==> src/rtl/aurora_bus_monitor_if.sv <==
// Channel-side and debug-side signal bundle of the Aurora bus monitor.
// The monitor itself sits on the slave modport; the channel tap / ILA side uses master.
interface aurora_bus_monitor_if #(
    parameter int DATA_W = 32,
    parameter int NUM_CH = 2,
    parameter int FLAG_W = 10,
    parameter int CNT_W  = 16
);
    logic [NUM_CH-1:0]        ch_vld;
    logic [NUM_CH*DATA_W-1:0] ch_dat;
    logic [FLAG_W-1:0]        flags;

    logic [NUM_CH-1:0]        dbg_vld;
    logic [NUM_CH*DATA_W-1:0] dbg_dat;
    logic [FLAG_W-1:0]        dbg_flags;
    logic [NUM_CH-1:0]        dbg_dup;
    logic                     dbg_trig;
    logic [NUM_CH-1:0]        dup_sticky;
    logic [NUM_CH*CNT_W-1:0]  dup_cnt;
    logic [NUM_CH*CNT_W-1:0]  word_cnt;

    modport master (
        output ch_vld, ch_dat, flags,
        input  dbg_vld, dbg_dat, dbg_flags, dbg_dup, dbg_trig,
        input  dup_sticky, dup_cnt, word_cnt
    );

    modport slave (
        input  ch_vld, ch_dat, flags,
        output dbg_vld, dbg_dat, dbg_flags, dbg_dup, dbg_trig,
        output dup_sticky, dup_cnt, word_cnt
    );
endinterface

==> src/rtl/aurora_bus_monitor.sv <==
// Aurora bus debug tap: per-channel back-to-back duplicate detection with counters,
// and a fixed-latency debug bus (data, flags, dup, trigger) for the ILA.
module aurora_bus_monitor #(
    parameter int DATA_W     = 32,
    parameter int NUM_CH     = 2,
    parameter int FLAG_W     = 10,
    parameter int PIPE_DEPTH = 4,
    parameter int CNT_W      = 16
) (
    input  logic                clk,
    input  logic                rst,
    input  logic                clr,
    aurora_bus_monitor_if.slave bus
);

    localparam logic [CNT_W-1:0] CntOne = CNT_W'(1);

    logic [NUM_CH-1:0]        s1_vld_q;
    logic [NUM_CH*DATA_W-1:0] s1_dat_q;
    logic [FLAG_W-1:0]        s1_flags_q;

    logic [NUM_CH*DATA_W-1:0] last_dat_q, last_dat_d;
    logic [NUM_CH-1:0]        hist_vld_q, hist_vld_d;
    logic [NUM_CH-1:0]        dup_raw;

    logic [NUM_CH-1:0]        vld_pipe_q   [2:PIPE_DEPTH];
    logic [NUM_CH*DATA_W-1:0] dat_pipe_q   [2:PIPE_DEPTH];
    logic [FLAG_W-1:0]        flags_pipe_q [2:PIPE_DEPTH];
    logic [NUM_CH-1:0]        dup_pipe_q   [2:PIPE_DEPTH];
    logic [NUM_CH-1:0]        dup_last_in;
    logic                     trig_q;

    logic [NUM_CH*CNT_W-1:0]  word_cnt_q, word_cnt_d;
    logic [NUM_CH*CNT_W-1:0]  dup_cnt_q, dup_cnt_d;
    logic [NUM_CH-1:0]        sticky_q, sticky_d;

    always_ff @(posedge clk) begin
        if (rst) begin
            s1_vld_q   <= '0;
            s1_dat_q   <= '0;
            s1_flags_q <= '0;
        end else begin
            s1_vld_q   <= bus.ch_vld;
            s1_dat_q   <= bus.ch_dat;
            s1_flags_q <= bus.flags;
        end
    end

    // Compare against the history before it is overwritten by this same word;
    // clr wins over a load so the word after a clear can never match.
    always_comb begin
        last_dat_d = last_dat_q;
        hist_vld_d = hist_vld_q;
        dup_raw    = '0;
        for (int n = 0; n < NUM_CH; n++) begin
            dup_raw[n] = s1_vld_q[n] & hist_vld_q[n] &
                         (s1_dat_q[n*DATA_W +: DATA_W] == last_dat_q[n*DATA_W +: DATA_W]);
            if (clr) begin
                hist_vld_d[n] = 1'b0;
            end else if (s1_vld_q[n]) begin
                hist_vld_d[n]                  = 1'b1;
                last_dat_d[n*DATA_W +: DATA_W] = s1_dat_q[n*DATA_W +: DATA_W];
            end
        end
    end

    // The trigger is registered alongside the last delay stage, so it needs the dup
    // vector that is about to enter that stage.
    if (PIPE_DEPTH == 2) begin : g_short_pipe
        assign dup_last_in = dup_raw;
    end else begin : g_long_pipe
        assign dup_last_in = dup_pipe_q[PIPE_DEPTH-1];
    end

    always_ff @(posedge clk) begin
        if (rst) begin
            for (int k = 2; k <= PIPE_DEPTH; k++) begin
                vld_pipe_q[k]   <= '0;
                dat_pipe_q[k]   <= '0;
                flags_pipe_q[k] <= '0;
                dup_pipe_q[k]   <= '0;
            end
            trig_q <= 1'b0;
        end else begin
            vld_pipe_q[2]   <= s1_vld_q;
            dat_pipe_q[2]   <= s1_dat_q;
            flags_pipe_q[2] <= s1_flags_q;
            dup_pipe_q[2]   <= dup_raw;
            for (int k = 3; k <= PIPE_DEPTH; k++) begin
                vld_pipe_q[k]   <= vld_pipe_q[k-1];
                dat_pipe_q[k]   <= dat_pipe_q[k-1];
                flags_pipe_q[k] <= flags_pipe_q[k-1];
                dup_pipe_q[k]   <= dup_pipe_q[k-1];
            end
            trig_q <= |dup_last_in;
        end
    end

    // Statistics follow stage 2 rather than the debug output; word counts wrap,
    // duplicate counts stick at all-ones.
    always_comb begin
        word_cnt_d = word_cnt_q;
        dup_cnt_d  = dup_cnt_q;
        sticky_d   = sticky_q;
        if (clr) begin
            word_cnt_d = '0;
            dup_cnt_d  = '0;
            sticky_d   = '0;
        end else begin
            for (int n = 0; n < NUM_CH; n++) begin
                if (vld_pipe_q[2][n]) begin
                    word_cnt_d[n*CNT_W +: CNT_W] = word_cnt_q[n*CNT_W +: CNT_W] + CntOne;
                end
                if (dup_pipe_q[2][n]) begin
                    sticky_d[n] = 1'b1;
                    if (dup_cnt_q[n*CNT_W +: CNT_W] != '1) begin
                        dup_cnt_d[n*CNT_W +: CNT_W] = dup_cnt_q[n*CNT_W +: CNT_W] + CntOne;
                    end
                end
            end
        end
    end

    always_ff @(posedge clk) begin
        if (rst) begin
            last_dat_q <= '0;
            hist_vld_q <= '0;
            word_cnt_q <= '0;
            dup_cnt_q  <= '0;
            sticky_q   <= '0;
        end else begin
            last_dat_q <= last_dat_d;
            hist_vld_q <= hist_vld_d;
            word_cnt_q <= word_cnt_d;
            dup_cnt_q  <= dup_cnt_d;
            sticky_q   <= sticky_d;
        end
    end

    assign bus.dbg_vld    = vld_pipe_q[PIPE_DEPTH];
    assign bus.dbg_dat    = dat_pipe_q[PIPE_DEPTH];
    assign bus.dbg_flags  = flags_pipe_q[PIPE_DEPTH];
    assign bus.dbg_dup    = dup_pipe_q[PIPE_DEPTH];
    assign bus.dbg_trig   = trig_q;
    assign bus.dup_sticky = sticky_q;
    assign bus.dup_cnt    = dup_cnt_q;
    assign bus.word_cnt   = word_cnt_q;

endmodule

==> src/flat_wrapper.sv <==
// flat-port wrapper written by rule: the top's interface ports become plain ports
module aurora_bus_monitor_flat 
#(
    parameter int DATA_W     = 32,
    parameter int NUM_CH     = 2,
    parameter int FLAG_W     = 10,
    parameter int PIPE_DEPTH = 4,
    parameter int CNT_W      = 16
)
  (clk, rst, clr, bus_ch_vld, bus_ch_dat, bus_flags, bus_dbg_vld, bus_dbg_dat, bus_dbg_flags, bus_dbg_dup, bus_dbg_trig, bus_dup_sticky, bus_dup_cnt, bus_word_cnt);
  aurora_bus_monitor_if #(.DATA_W(DATA_W), .NUM_CH(NUM_CH), .FLAG_W(FLAG_W), .CNT_W(CNT_W)) bus_i ();
  input  logic clk;
  input  logic rst;
  input  logic clr;
  input wire logic [$bits(bus_i.ch_vld)-1:0] bus_ch_vld;
  input wire logic [$bits(bus_i.ch_dat)-1:0] bus_ch_dat;
  input wire logic [$bits(bus_i.flags)-1:0] bus_flags;
  output wire logic [$bits(bus_i.dbg_vld)-1:0] bus_dbg_vld;
  output wire logic [$bits(bus_i.dbg_dat)-1:0] bus_dbg_dat;
  output wire logic [$bits(bus_i.dbg_flags)-1:0] bus_dbg_flags;
  output wire logic [$bits(bus_i.dbg_dup)-1:0] bus_dbg_dup;
  output wire logic [$bits(bus_i.dbg_trig)-1:0] bus_dbg_trig;
  output wire logic [$bits(bus_i.dup_sticky)-1:0] bus_dup_sticky;
  output wire logic [$bits(bus_i.dup_cnt)-1:0] bus_dup_cnt;
  output wire logic [$bits(bus_i.word_cnt)-1:0] bus_word_cnt;
  assign bus_i.ch_vld = bus_ch_vld;
  assign bus_i.ch_dat = bus_ch_dat;
  assign bus_i.flags = bus_flags;
  assign bus_dbg_vld = bus_i.dbg_vld;
  assign bus_dbg_dat = bus_i.dbg_dat;
  assign bus_dbg_flags = bus_i.dbg_flags;
  assign bus_dbg_dup = bus_i.dbg_dup;
  assign bus_dbg_trig = bus_i.dbg_trig;
  assign bus_dup_sticky = bus_i.dup_sticky;
  assign bus_dup_cnt = bus_i.dup_cnt;
  assign bus_word_cnt = bus_i.word_cnt;
  aurora_bus_monitor #(.DATA_W(DATA_W), .NUM_CH(NUM_CH), .FLAG_W(FLAG_W), .PIPE_DEPTH(PIPE_DEPTH), .CNT_W(CNT_W)) u_core (.clk(clk), .rst(rst), .clr(clr), .bus(bus_i));
endmodule
==> config.mk <==
export PLATFORM = ihp-sg13g2
export DESIGN_NAME = aurora_bus_monitor_flat
export DESIGN_NICKNAME = d
export VERILOG_FILES = /design/src/rtl/aurora_bus_monitor_if.sv /design/src/rtl/aurora_bus_monitor.sv /design/src/flat_wrapper.sv
export SDC_FILE = /design/constraint.sdc
export NUM_CORES = 1
export LEC_CHECK = 0
export BUFFER_PORTS_ARGS = -buffer_cell sg13g2_buf_2
export CORE_MARGIN = 20
export CORE_UTILIZATION = 38
export CTS_CLUSTER_SIZE = 5
export DETAILED_ROUTE_END_ITERATION = 8
export MAX_ROUTING_LAYER = Metal4
export PLACE_DENSITY = 0.65
export SLEW_MARGIN = 15
export SYNTH_ARGS = -nofsm -noshare
export SYNTH_HDL_FRONTEND = slang
export SYNTH_SLANG_ARGS = --single-unit
==> constraint.sdc <==
create_clock -name clk -period 1.45 [get_ports clk]
set_clock_uncertainty 0.1 [all_clocks]
set_input_delay 0.145 -clock clk [delete_from_list [all_inputs] [get_ports clk]]
set_output_delay 0.145 -clock clk [all_outputs]
set_load 0.05 [all_outputs]
==> metrics list, run 1 <==
- TritonCTS built the clock tree.
- Cells fill 53.6% of the core in the end.
* Number of cells traversed by the worst register-to-register path: 6
* Post-layout worst setup margin: about 130 ps
- Number of max-fanout violations in the final report: 1
- F_max: 758 MHz
- Peak supply drop: between 10000 and 15000 µV
- In this run the horizontal extent of the chip is 325 µm.
- The sequential cells in the finished layout cover a total of ~22000 µm².
- Sinks on Clock Net: around 440
- Failing checks: fanout limit
* Lkg Pwr: about 2.6 µW
* Clock root cell: sg13g2_buf_16
- The detailed router put a total of 32300 µm of wire on Metal2.
- Detailed routing placed a total of 1240 µm of wire on Metal4.
- The biggest area contributor in the post-synthesis netlist is sg13g2_dfrbpq_1.
* Worst Tran Pin Value: roughly 320 ps
- Global routing consumed, over all layers together, 9.41% of the routing resources.
* Number of endpoints with negative hold slack in the final report: 0
* Kind of critical path: reg -> reg
- Area taken by multi-input logic gates: around 8300 µm²
- Synth Register Bits: between 400 and 500
- Cells with a size suffix above 1 make up about 16% of the layout.
* Post-detailed-route count of antenna-violating nets: 0
- After filler insertion, the fill cell instance count of the layout stands at between 4000 and 5000.
- Clock-pin slew was measured on the worst setup and hold paths at ~20 ps.
- Routed vias: around 11000
- Number of H-tree branching levels: 4
- Most common flop cell mapped by yosys: sg13g2_dfrbpq_1
* # DRC: 0
- The worst hold path terminates at u_core.bus.dup_cnt[22]$_SDFFE_PP0P_.
- The design draws between 30000 and 40000 µW.
- For this run, the register share of the synthesized area comes to roughly 70%.
- Cells after Synth: 1412
* Worst r2r dst: u_core.bus.dup_cnt[1]$_SDFFE_PP0P_
- Clock tree synthesis inserted a total of roughly 110 buffers.
* Final HPWL DP: 40800 µm
- Post-Route Setup TNS: 0 ps
- The die covers ~110000 µm².
* Detailed-route wire length: between 50000 and 60000 µm
- Via count of the first global-routing pass: between 10000 and 15000
* Area inside the core boundary: approximately 80000 µm²
- Prior to clock tree synthesis, the placed netlist has a worst setup slack of between 80 and 90 ps.
* Clock latency at the later pin of the worst-skew pair: about 330 ps
- Summed over all layers, the global routing overflow is 0.
* Synth top area cells: sg13g2_dfrbpq_1 70%, sg13g2_nor2b_1 9.1%, sg13g2_nand2_1 3.5%, sg13g2_xor2_1 3.0%, sg13g2_a21oi_1 2.9%
* Wirelength per Cell: between 20 and 25 µm
- Wire length of the first global-routing pass: approximately 85000 µm
- In this run, distinct cell masters in the synthesized netlist total 35.
* Synth Warn #: 1
- Ant diodes: 0
- Buffers from clock root to sink, at most: 3
* Pin count of the biggest net entering global routing: 17
- Worst slew margin relative to its limit: just under 90%
* # setup viols final: 0
- Tap Count: 0
* Startpoint of the worst register-to-register path: u_core.bus.dup_cnt[9]$_SDFFE_PP0P_
* Fin crit period: 1320 ps
* Gp weighted congestion: 0.649
- Summed over all nets, wire length on Metal3 after detailed routing comes to roughly 21000 µm.
- The tightest min-delay check is of the in -> reg type.
* Sort of element at the start of the critical path: register
- Of all nets on the critical path, the largest fanout is 8.
- Across the run, the number of max-cap violations was 0.
- RSZ-0062 raised after global routing: no
- DRT Pass-1 Iters: 4
- Die Y-Extent: 325 µm
- DR iter-0 viols: 431
* Tcrit/Tclk final: between 90% and 100%
- In this run the register-to-register setup slack is between 100 and 150 ps.
* Number of antenna violations at the first check in global routing: 0
* Synthesized cell area: between 30000 and 40000 µm²
* Cts repair resizes: 0
- The run finished, with violations left.
- The worst hold path begins at clr.
- 224 I/O pins were placed.
- In the layout the commonest cells are 443 x sg13g2_dfrbpq_1, 443 x sg13g2_tiehi, 311 x sg13g2_nor2b_1, 229 x sg13g2_buf_2, 149 x sg13g2_nand2_1.
* Total of buffers placed on input and output ports: around 220
- Counting instances, the worst hold path has a depth of 3.
- CP Data Arrival Time: 1410 ps
* Post-layout nets: about 2400
- Synthesized area divided by synthesized cell count: between 20 and 25 µm²
- Compared with the post-synthesis result, the final layout area differs by 38.1%.
- After detailed routing, the number of vias per cell comes to about 4.9.
* Kind of end point of the critical path: register
- After synthesis, the largest area contributor takes up 70.2% of total cell area.
- Power spread over the standard cell area amounts to ~790 nW/µm².
- Required time at the endpoint of the critical path: 1550 ps
- The number of max-slew violations in the final report came to 0.
- Starting density of the core: 38.8%
- # rows: 74
==> cell usage after synthesis (all sizes together) (16+ instances only) <==
cell type and instances:
a21oi 102, nand4 22, nor4 19, nor3 16, nor2b 311, buf 86, nand2 149, dfrbpq 443
xnor2 17, o21ai 31, nand3 21, nor2 45, xor2 63, or3 16
==> layer usage <==
layer | vias to the layer above | GRT usage, % | part of all wire [%]
Metal1 | 6311 | - | -
Metal2 | 4926 | 18.2 | 59
Metal3 | 166 | 9.72 | 39
Metal4 | 0 | 0.184 | 2.3
Metal5 | - | - | 0
==> worst max-delay path, cell delays in order (launching register included) <==
cell and delay, ps:
sg13g2_dfrbpq_1 230, sg13g2_nand4_1 120, sg13g2_buf_1 140, sg13g2_nor4_2 230, sg13g2_buf_2 180, sg13g2_or3_2 120, sg13g2_a21oi_1 60
==> logic make-up (layout without fill, tap and decap cells) <==
group | count (synthesis) | count (layout) | share of synthesized area [%]
compound gates | 135 | 135 | 4.06
mux | 3 | 3 | 0.176
xor+xnor | 80 | 80 | 3.75
other cells | 1 | 443 | 0.0235
buf+inv | 101 | 551 | 2.87
flops | 443 | 443 | 70.2
simple gates | 649 | 649 | 18.9
==> what timing repair did <==
| item | CTS | global route |
|---|---|---|
| setup buffers | 0 | 4 |
| hold buffers | 77 | 0 |
| endpoints found under the hold margin | 80 | 0 |
| setup endpoints to repair | 0 | 1 |
==> where the power goes <==
part	internal (µW)	switching, µW
Sequential	16900	97.9
Combinational	436	496
Clock	11300	4320
==> stage by stage <==
step	instance area, µm²	instances	hold WS [ps]
2_1_floorplan	34100	1854	135
3_3_place_gp	36300	2109	147
3_5_place_dp	36300	2109	148
4_1_cts	42700	2300	100
5_1_grt	42700	2304	122
6_report	42700	2304	120
==> cell type report <==
cell class                 instances  share of cell area (%)
sequential                       443                    50.8
multi-input combinational        867                    19.5
clock buffer                     113                    12.0
timing repair buffer             422                    9.95
tie                              443                    7.53
inverter                          15                   0.195
clock inverter                     1                  0.0170
==> worst max path at each step <==
| stage | cells past startpoint | from | to | slack, ps |
|---|---|---|---|---|
| after floorplan | 6 | u_core.bus.dup_cnt[1]$_SDFFE_PP0P_ | u_core.bus.dup_cnt[12]$_SDFFE_PP0P_ | 80 |
| after global placement | 5 | u_core.vld_pipe_q[2][0]$_SDFF_PP0_ | u_core.bus.word_cnt[13]$_SDFFE_PP0P_ | 140 |
| after detailed placement | 5 | u_core.bus.dup_cnt[1]$_SDFFE_PP0P_ | u_core.bus.dup_cnt[9]$_SDFFE_PP0P_ | 90 |
| after CTS | 5 | u_core.bus.dup_cnt[1]$_SDFFE_PP0P_ | u_core.bus.dup_cnt[1]$_SDFFE_PP0P_ | 90 |
| after global routing | 6 | u_core.bus.dup_cnt[9]$_SDFFE_PP0P_ | u_core.bus.dup_cnt[1]$_SDFFE_PP0P_ | 5 |
| final | 6 | u_core.bus.dup_cnt[9]$_SDFFE_PP0P_ | u_core.bus.dup_cnt[1]$_SDFFE_PP0P_ | 130 |
==> sequential cells by signal (all words and copies together), names as in the netlist, 6 cells and up <==
name and cells:
u_core.last_dat_q 64, u_core.flags_pipe_q 30, u_core.s1_dat_q 64, u_core.bus.dup_cnt 32, u_core.dat_pipe_q 192, u_core.vld_pipe_q 6
u_core.bus.word_cnt 32, u_core.dup_pipe_q 6, u_core.s1_flags_q 10
(Power assumes the default switching activity.)
==> run 2, diff against run 1 <==
--- a/config.mk
+++ b/config.mk
@@ -6,7 +6,7 @@
 export NUM_CORES = 1
 export LEC_CHECK = 0
 export BUFFER_PORTS_ARGS = -buffer_cell sg13g2_buf_2
-export CORE_MARGIN = 20
+export CORE_MARGIN = 24
 export CORE_UTILIZATION = 38
 export CTS_CLUSTER_SIZE = 5
 export DETAILED_ROUTE_END_ITERATION = 8
==> metrics list, run 2 (synthesis results as in run 1) <==
* RSZ-0062 raised after global routing: no
- Post-layout nets: 2369 (-0.34%)
* Wirelength per Cell: 24.3 µm (+2.1%)
- Number of antenna violations at the first check in global routing: 0 (unchanged)
* DR iter-0 viols: 543 (+26%)
- Part of the total power dissipated in combinational logic: 2.7% (about the same)
- The final count of negative-setup-slack endpoints is 0 (unchanged).
- The standard cell core area is 79800 µm² (unchanged).
* Chain of cells forming the critical path: nand4_1 > or3_1 > buf_1 > or3_1 > a21oi_2
- The placed wire-length estimate came to 42200 µm (+3.2%).
* Via-per-instance ratio: 4.91 (-0.83%)
* Setup slack at placement: -12.9 ps (-101 ps)
- Type of the most critical hold path: in -> reg
- Worst slew margin relative to its limit: 86.7% (-0.64 points)
* Sinks on Clock Net: 443 (unchanged)
- Fin crit period: 1360 ps (+45.9 ps)
- In this design, the critical path's most frequently occurring cell is sg13g2_or3_1.
- The leftover overflow at the end of global routing is 0 (unchanged).
- Switch share: 14.7% (+0.065 points)
- Internal power contribution: 28600 µW (about the same)
* Clock latency at the later pin of the worst-skew pair: 330 ps (about the same)
- The transition time at the pin with the least slew margin is 334 ps (+16.0 ps).
- Gp weighted congestion: 0.655 (+0.94%)
- Lkg Pwr: 2.64 µW (-0.15%)
* Routed vias: 11300 (-1.2%)
- Share of power burned in registers: 50.7% (about the same)
- The number of antenna-violating nets in the routed design was 0 (unchanged).
- Delay-heaviest family, CP: simple AND/OR/NAND/NOR gates
- Total CTS buffers: 106 (unchanged)
- The number of max-slew violations in the final report was 0 (unchanged).
- Compared with the post-synthesis result, the final layout area differs by 37.9%.
- The worst setup slack for register-to-register paths came to 90 ps (-50 ps).
- The largest net degree at the start of global routing came to 17 (unchanged).
- The checks that failed: fanout limit.
- Kind of end point of the critical path: register
- # DRC: 0 (unchanged)
* Tap Count: 0 (unchanged)
- The accumulated negative setup slack came to 0 ps (unchanged).
- Highest fanout seen on the critical path: 8 (unchanged)
* Number of endpoints with negative hold slack in the final report: 0 (unchanged)
* TritonCTS clock tree: done
- Max reg flops: 192 (unchanged)
- Via count of the first global-routing pass: 12000 (+0.32%)
- The final wirelength is 55800 µm (+1.7%).
- The data arrival time of the worst path is 1460 ps (+50 ps).
- Aggregate global-route resource usage: 9.09% (-0.32 points)
- Wire length of the first global-routing pass: 85900 µm (+1.2%)
- Number of max-fanout violations in the final report: 1 (unchanged)
- Status: finished with violations
- Die outline width: 333 µm (+2.5%)
* Commonest non-fill, non-tap cells in the layout: 443 x sg13g2_dfrbpq_1, 443 x sg13g2_tiehi, 311 x sg13g2_nor2b_1, 235 x sg13g2_buf_2, 149 x sg13g2_nand2_1
- Tcrit/Tclk final: 94.1% (+3.2 points)
- # rows: 74 (unchanged)
- The vertical extent of the die was 333 µm (+2.5%).
- The critical path starts at u_core.bus.dup_cnt[0]$_SDFFE_PP0P_.
* Peak supply drop: 11500 µV (-14%)
- Biggest register: u_core.dat_pipe_q
- The number of buffers between clock root and the deepest sink was 3 (unchanged).
* Buffers plus inverters on the worst setup path: 1 (-1)
- Total of buffers placed on input and output ports: 223 (unchanged)
* Worst-path cell with the longest stage delay: sg13g2_dfrbpq_1
* Maximum cell stage delay along the critical path: 250 ps (+20 ps)
* Required time at the endpoint of the critical path: 1550 ps (about the same)
- STA classifies the critical path startpoint as a register.
* Die Area: 111000 µm² (+5.0%)
- The smallest setup slack after layout came to 85.3 ps (-45.9 ps).
- Share of layout cells above drive strength 1: 16.0% (+0.32 points)
- Post-CTS Setup Inserts: 0 (unchanged)
* Kind of critical path: reg -> reg
- Startpoint of the worst register-to-register path: u_core.bus.dup_cnt[0]$_SDFFE_PP0P_
- The clock edge transition at the registers on the reported setup and hold paths was 20 ps (about the same).
- Area of all placed cells without fillers: 42600 µm² (-0.16%)
* Starting density of the core: 38.8% (unchanged)
- Largest registers: u_core.dat_pipe_q x192, u_core.last_dat_q x64, u_core.s1_dat_q x64
- The fmax is 733 MHz (-3.4%).
- Number of H-tree branching levels: 4 (unchanged)
* Max-cap violations: 0 (unchanged)
* DRT Pass-1 Iters: 4 (unchanged)
* Number of top-level pins: 224 (unchanged)
* Switching power summed over all nets: 4940 µW (+0.51%)
- The worst hold path begins at rst.
- Pwr per Cell Area: 787 nW/µm² (+0.22%)
* Portion of total power attributed to the clock network: 46.5% (about the same)
- Cell area after placement: 36200 µm² (about the same)
* Ant diodes: 0 (unchanged)
- Clock root cell: sg13g2_buf_16
-- run 2: cell count changes in the layout (fill, tap and decap cells not counted) --
cell,previous run,this run
sg13g2_buf_1,111,100
sg13g2_buf_2,229,235
sg13g2_buf_8,4,2
sg13g2_nor4_1,16,14
sg13g2_nor4_2,3,5
sg13g2_dlygate4sd3_1,77,76
-- run 2: final cells by class --
type | instances | area [µm²]
fillers | 4173 | 37100
flip-flops and latches | 443 | 21700
multi-input cells | 867 | 8350
clock buffers | 113 | 5130
repair buffers | 414 | 4160
tie cells | 443 | 3220
inverters | 15 | 83.5
clock inverters | 1 | 7.26
-- run 2: what timing repair did --
item / in CTS / in global routing
hold endpoints to repair: 76 / 0
setup endpoints to repair: 1 / 1
resized for setup: 1 / 1
hold buffers: 76 / 0
-- run 2: worst paths after layout --
kind | end | depth (start not counted)
min reg2reg | u_core.dat_pipe_q[3][37]$_SDFF_PP0_ | 1
max | u_core.bus.dup_cnt[12]$_SDFFE_PP0P_ | 5
max reg2reg | u_core.bus.dup_cnt[12]$_SDFFE_PP0P_ | 5
min | u_core.vld_pipe_q[2][0]$_SDFF_PP0_ | 3
-- run 2: worst min-delay path, stage by stage --
cell            delay (ps)
sg13g2_buf_2           120
sg13g2_nor2b_1          80
sg13g2_buf_1            80
-- run 2: power by group through the flow --
stage,combinational (µW),sequential [µW],clock (µW)
6_report,922,17000,15600
5_1_grt,1030,17000,16400
4_1_cts,913,17000,15800
3_5_place_dp,781,17100,0
3_3_place_gp,775,17100,0
2_1_floorplan,485,17200,0
-- run 2: layer usage --
| layer | global-route usage, % | routed length, µm | up-vias |
|---|---|---|---|
| Metal4 | 0.0304 | 717 | 0 |
| Metal3 | 9.30 | 21600 | 135 |
| Metal2 | 17.9 | 33500 | 4837 |
| Metal1 | - | - | 6297 |
| Metal5 | - | 0 | - |
-- run 2: stage by stage --
stage	hold WS (ps)	cells	util [%]	power, µW
after global placement	147	2105	45.4	17900
after floorplan	135	1854	-	17600
after CTS	6.25	2296	53.5	33800
after detailed placement	148	2106	45.5	17900
final	46.8	2296	53.5	33600
after global routing	43.2	2296	53.5	34400
==> run 3, diff against run 2 <==
--- a/config.mk
+++ b/config.mk
@@ -6,6 +6,7 @@
 export NUM_CORES = 1
 export LEC_CHECK = 0
 export BUFFER_PORTS_ARGS = -buffer_cell sg13g2_buf_2
+export CORE_ASPECT_RATIO = 0.5
 export CORE_MARGIN = 24
 export CORE_UTILIZATION = 38
 export CTS_CLUSTER_SIZE = 5
==> constraint.sdc (replaced) <==
create_clock -name clk -period 1.3 [get_ports clk]
set_clock_uncertainty 0.1 [all_clocks]
set_input_delay 0.13 -clock clk [delete_from_list [all_inputs] [get_ports clk]]
set_output_delay 0.13 -clock clk [all_outputs]
set_load 0.05 [all_outputs]
==> metrics list, run 3 (synthesis results as in run 1) <==
- Status: finished with violations
- Failing checks: fanout limit
- The number of levels in the clock H-tree came to 4 (unchanged).
- Sinks on Clock Net: 443 (unchanged)
- Die outline width: 451 µm (+35%)
- Sort of element at the start of the critical path: primary input
- The number of max-fanout violations in the final report is 1 (unchanged).
* Detailed-route wire length: 53800 µm (-3.5%)
- Final hold slack: 116 ps (+68.9 ps)
- Wirelength per Cell: 22.8 µm (-6.1%)
- Chain of cells forming the critical path: dlygate4sd3_1 > buf_2 > nor2b_2 > nand4_1 > or4_1 > nor4_2
- Clock latency at the later pin of the worst-skew pair: 330 ps (about the same)
- The area growth from synthesis to layout is 40.0%.
- The largest fanout on the critical path was 6 (-2).
* Hold Path Stages: 5 (+2)
* Worst r2r dst: u_core.dup_pipe_q[2][1]$_SDFF_PP0_
- The final net count came to 2422 (+2.2%).
- The max-cap check violation count is 0 (unchanged).
* Worst Tran Pin Value: 266 ps (-68.5 ps)
- Peak supply drop: 18200 µV (+58%)
* Final HPWL DP: 40300 µm (-4.5%)
- The largest net degree at the start of global routing came to 17 (unchanged).
- In this run the worst hold path is classified as in -> reg.
* DR iter-0 viols: 494 (-9.0%)
- Kind of end point of the critical path: register
- Fin crit period: ~1200 ps
- The top-level I/O count came to 224 (unchanged).
- Total of buffers placed on input and output ports: 223 (unchanged)
* Lkg Pwr: 2.57 µW (-2.9%)
- The final count of negative-setup-slack endpoints came to 0 (unchanged).
- Share of layout cells above drive strength 1: 17.5% (+1.5 points)
- F_max: 814 MHz
- The tap cell count was 0 (unchanged).
- The number of hold violations in the final report was 0 (unchanged).
- Aggregate global-route resource usage: 8.65% (-0.44 points)
* Required time at the endpoint of the critical path: 1340 ps (-210 ps)
* Pwr per Cell Area: 869 nW/µm² (+10%)
- u_core.dat_pipe_q holds more flip-flops than any other register.
* Kind of critical path: in -> reg
* Hold Path Sink: u_core.last_dat_q[59]$_SDFFE_PP0P_
- Gp weighted congestion: 0.610 (-6.8%)
* Maximum cell stage delay along the critical path: 370 ps (+120 ps)
- RSZ-0062 raised after global routing: yes
- Wire length of the first global-routing pass: 83000 µm (-3.4%)
* Worst slew margin relative to its limit: 89.4% (+2.7 points)
- # DRC: 0 (unchanged)
- The number of flip-flops under the largest register name was 192 (unchanged).
* Number of cells traversed by the worst register-to-register path: 4 (-1)
* Number of antenna violations at the first check in global routing: 0 (unchanged)
- Clock root cell: sg13g2_buf_16
* Final number of max-transition violations: 0 (unchanged)
- Die Y-Extent: 250 µm (-25%)
* Worst-path cell with the longest stage delay: sg13g2_dlygate4sd3_1
* Remaining Overflow, GRT: 0 (unchanged)
- The post-placement setup slack is -272 ps (-259 ps).
- Starting density of the core: 39.0% (+0.25 points)
- Of the available clock period, the critical path in the final layout requires approximately 95%.
- TritonCTS clock tree: done
* Via count of the first global-routing pass: 11700 (-2.5%)
- The count of antenna diodes in the layout was 0 (unchanged).
* Area inside the core boundary: 79300 µm² (-0.63%)
* Final total power: 37700 µW (+12%)
* Most frequent standard cell in the layout excluding fill and tap cells: sg13g2_tiehi
* Clock-pin slew reported for the worst setup and hold paths after clock tree synthesis: 20 ps (about the same)
- The area of the die is 113000 µm² (+1.5%).
- The data arrival time of the worst path came to 1270 ps (-190 ps).
* DRT Pass-1 Iters: 4 (unchanged)
* Startpoint of the worst register-to-register path: u_core.s1_dat_q[39]$_SDFF_PP0_
- The worst setup slack for register-to-register paths was 70 ps (about the same).
- Post-layout worst setup margin: 70.8 ps (-14.6 ps)
- Post-detailed-route count of antenna-violating nets: 0 (unchanged)
- The number of placement rows came to 52 (-30%).
- The largest registers in the layout are u_core.dat_pipe_q x192, u_core.last_dat_q x64, u_core.s1_dat_q x64.
* Worst Hold Launch: clr
- The average via count per standard cell was 4.73 (-3.7%).
* Commonest non-fill, non-tap cells in the layout: 443 x sg13g2_tiehi, 425 x sg13g2_dfrbpq_1, 310 x sg13g2_nor2b_1, 252 x sg13g2_buf_2, 149 x sg13g2_nand2_1
- The total number of vias is 11200 (-1.0%).
- The total CTS buffers was 106 (unchanged).
* Buffers from clock root to sink, at most: 3 (unchanged)
run 3: changes by cell type in the layout (fill, tap and decap cells not counted), sizes merged:
cell | previous run | this run
dlygate4sd3 | 76 | 78
buf | 451 | 514
run 3: what timing repair did:
item / 4_1_cts / 5_1_grt
setup buffers: 0 / 5
pin swaps: 1 / 5
hold endpoints to repair: 78 / 0
endpoints found under the setup margin: 1 / 6
hold buffers: 78 / 0
resized for setup: 3 / 6
run 3: through the flow:
| stage | std cells | utilization, % | area (µm²) | TNS (ps) |
|---|---|---|---|---|
| global placement | 2151 | 46.3 | 36700 | -291 |
| finish | 2361 | 54.6 | 43300 | 0 |
| global route | 2361 | 54.6 | 43300 | -1.89 |
| CTS | 2356 | 54.6 | 43200 | 0 |
| floorplan | 1854 | - | 34200 | 0 |
| detailed placement | 2152 | 46.3 | 36700 | -272 |
run 3: critical path, delay by kind of cell:
| kind | cells | cell delay, ps |
|---|---|---|
| buffers and inverters | 2 | 510 |
| AND/OR/NAND/NOR | 4 | 630 |
run 3: worst max-delay path by stage:
stage	startpoint	end	slack (ps)
floorplan	u_core.bus.dup_cnt[20]$_SDFFE_PP0P_	u_core.bus.dup_cnt[25]$_SDFFE_PP0P_	0.3
global placement	rst	u_core.dup_pipe_q[2][1]$_SDFF_PP0_	-290
detailed placement	rst	u_core.dup_pipe_q[2][1]$_SDFF_PP0_	-270
CTS	u_core.last_dat_q[61]$_SDFFE_PP0P_	u_core.dup_pipe_q[2][1]$_SDFF_PP0_	7
global route	u_core.s1_dat_q[39]$_SDFF_PP0_	u_core.dup_pipe_q[2][1]$_SDFF_PP0_	-2
finish	rst	u_core.dup_pipe_q[2][1]$_SDFF_PP0_	70
run 3: report_power, final:
part	internal, µW	switching, µW
combinational	505	542
clock	12700	4940
sequential	18900	110
total	32100	5590
run 3: layout make-up:
cell class	instances	area [µm²]
clock inverters	1	7.26
multi-input cells	867	8380
flip-flops and latches	443	21700
fillers	4170	35900
tie cells	443	3220
clock buffers	125	5210
inverters	15	83.5
repair buffers	467	4680
run 3: routing by layer:
metal	vias to the layer above	routed length [µm]	GRT usage (%)
Metal1	6391	-	-
Metal2	4675	33700	17.5
Metal3	90	19500	8.51
Metal4	0	598	0
Metal5	-	0	-
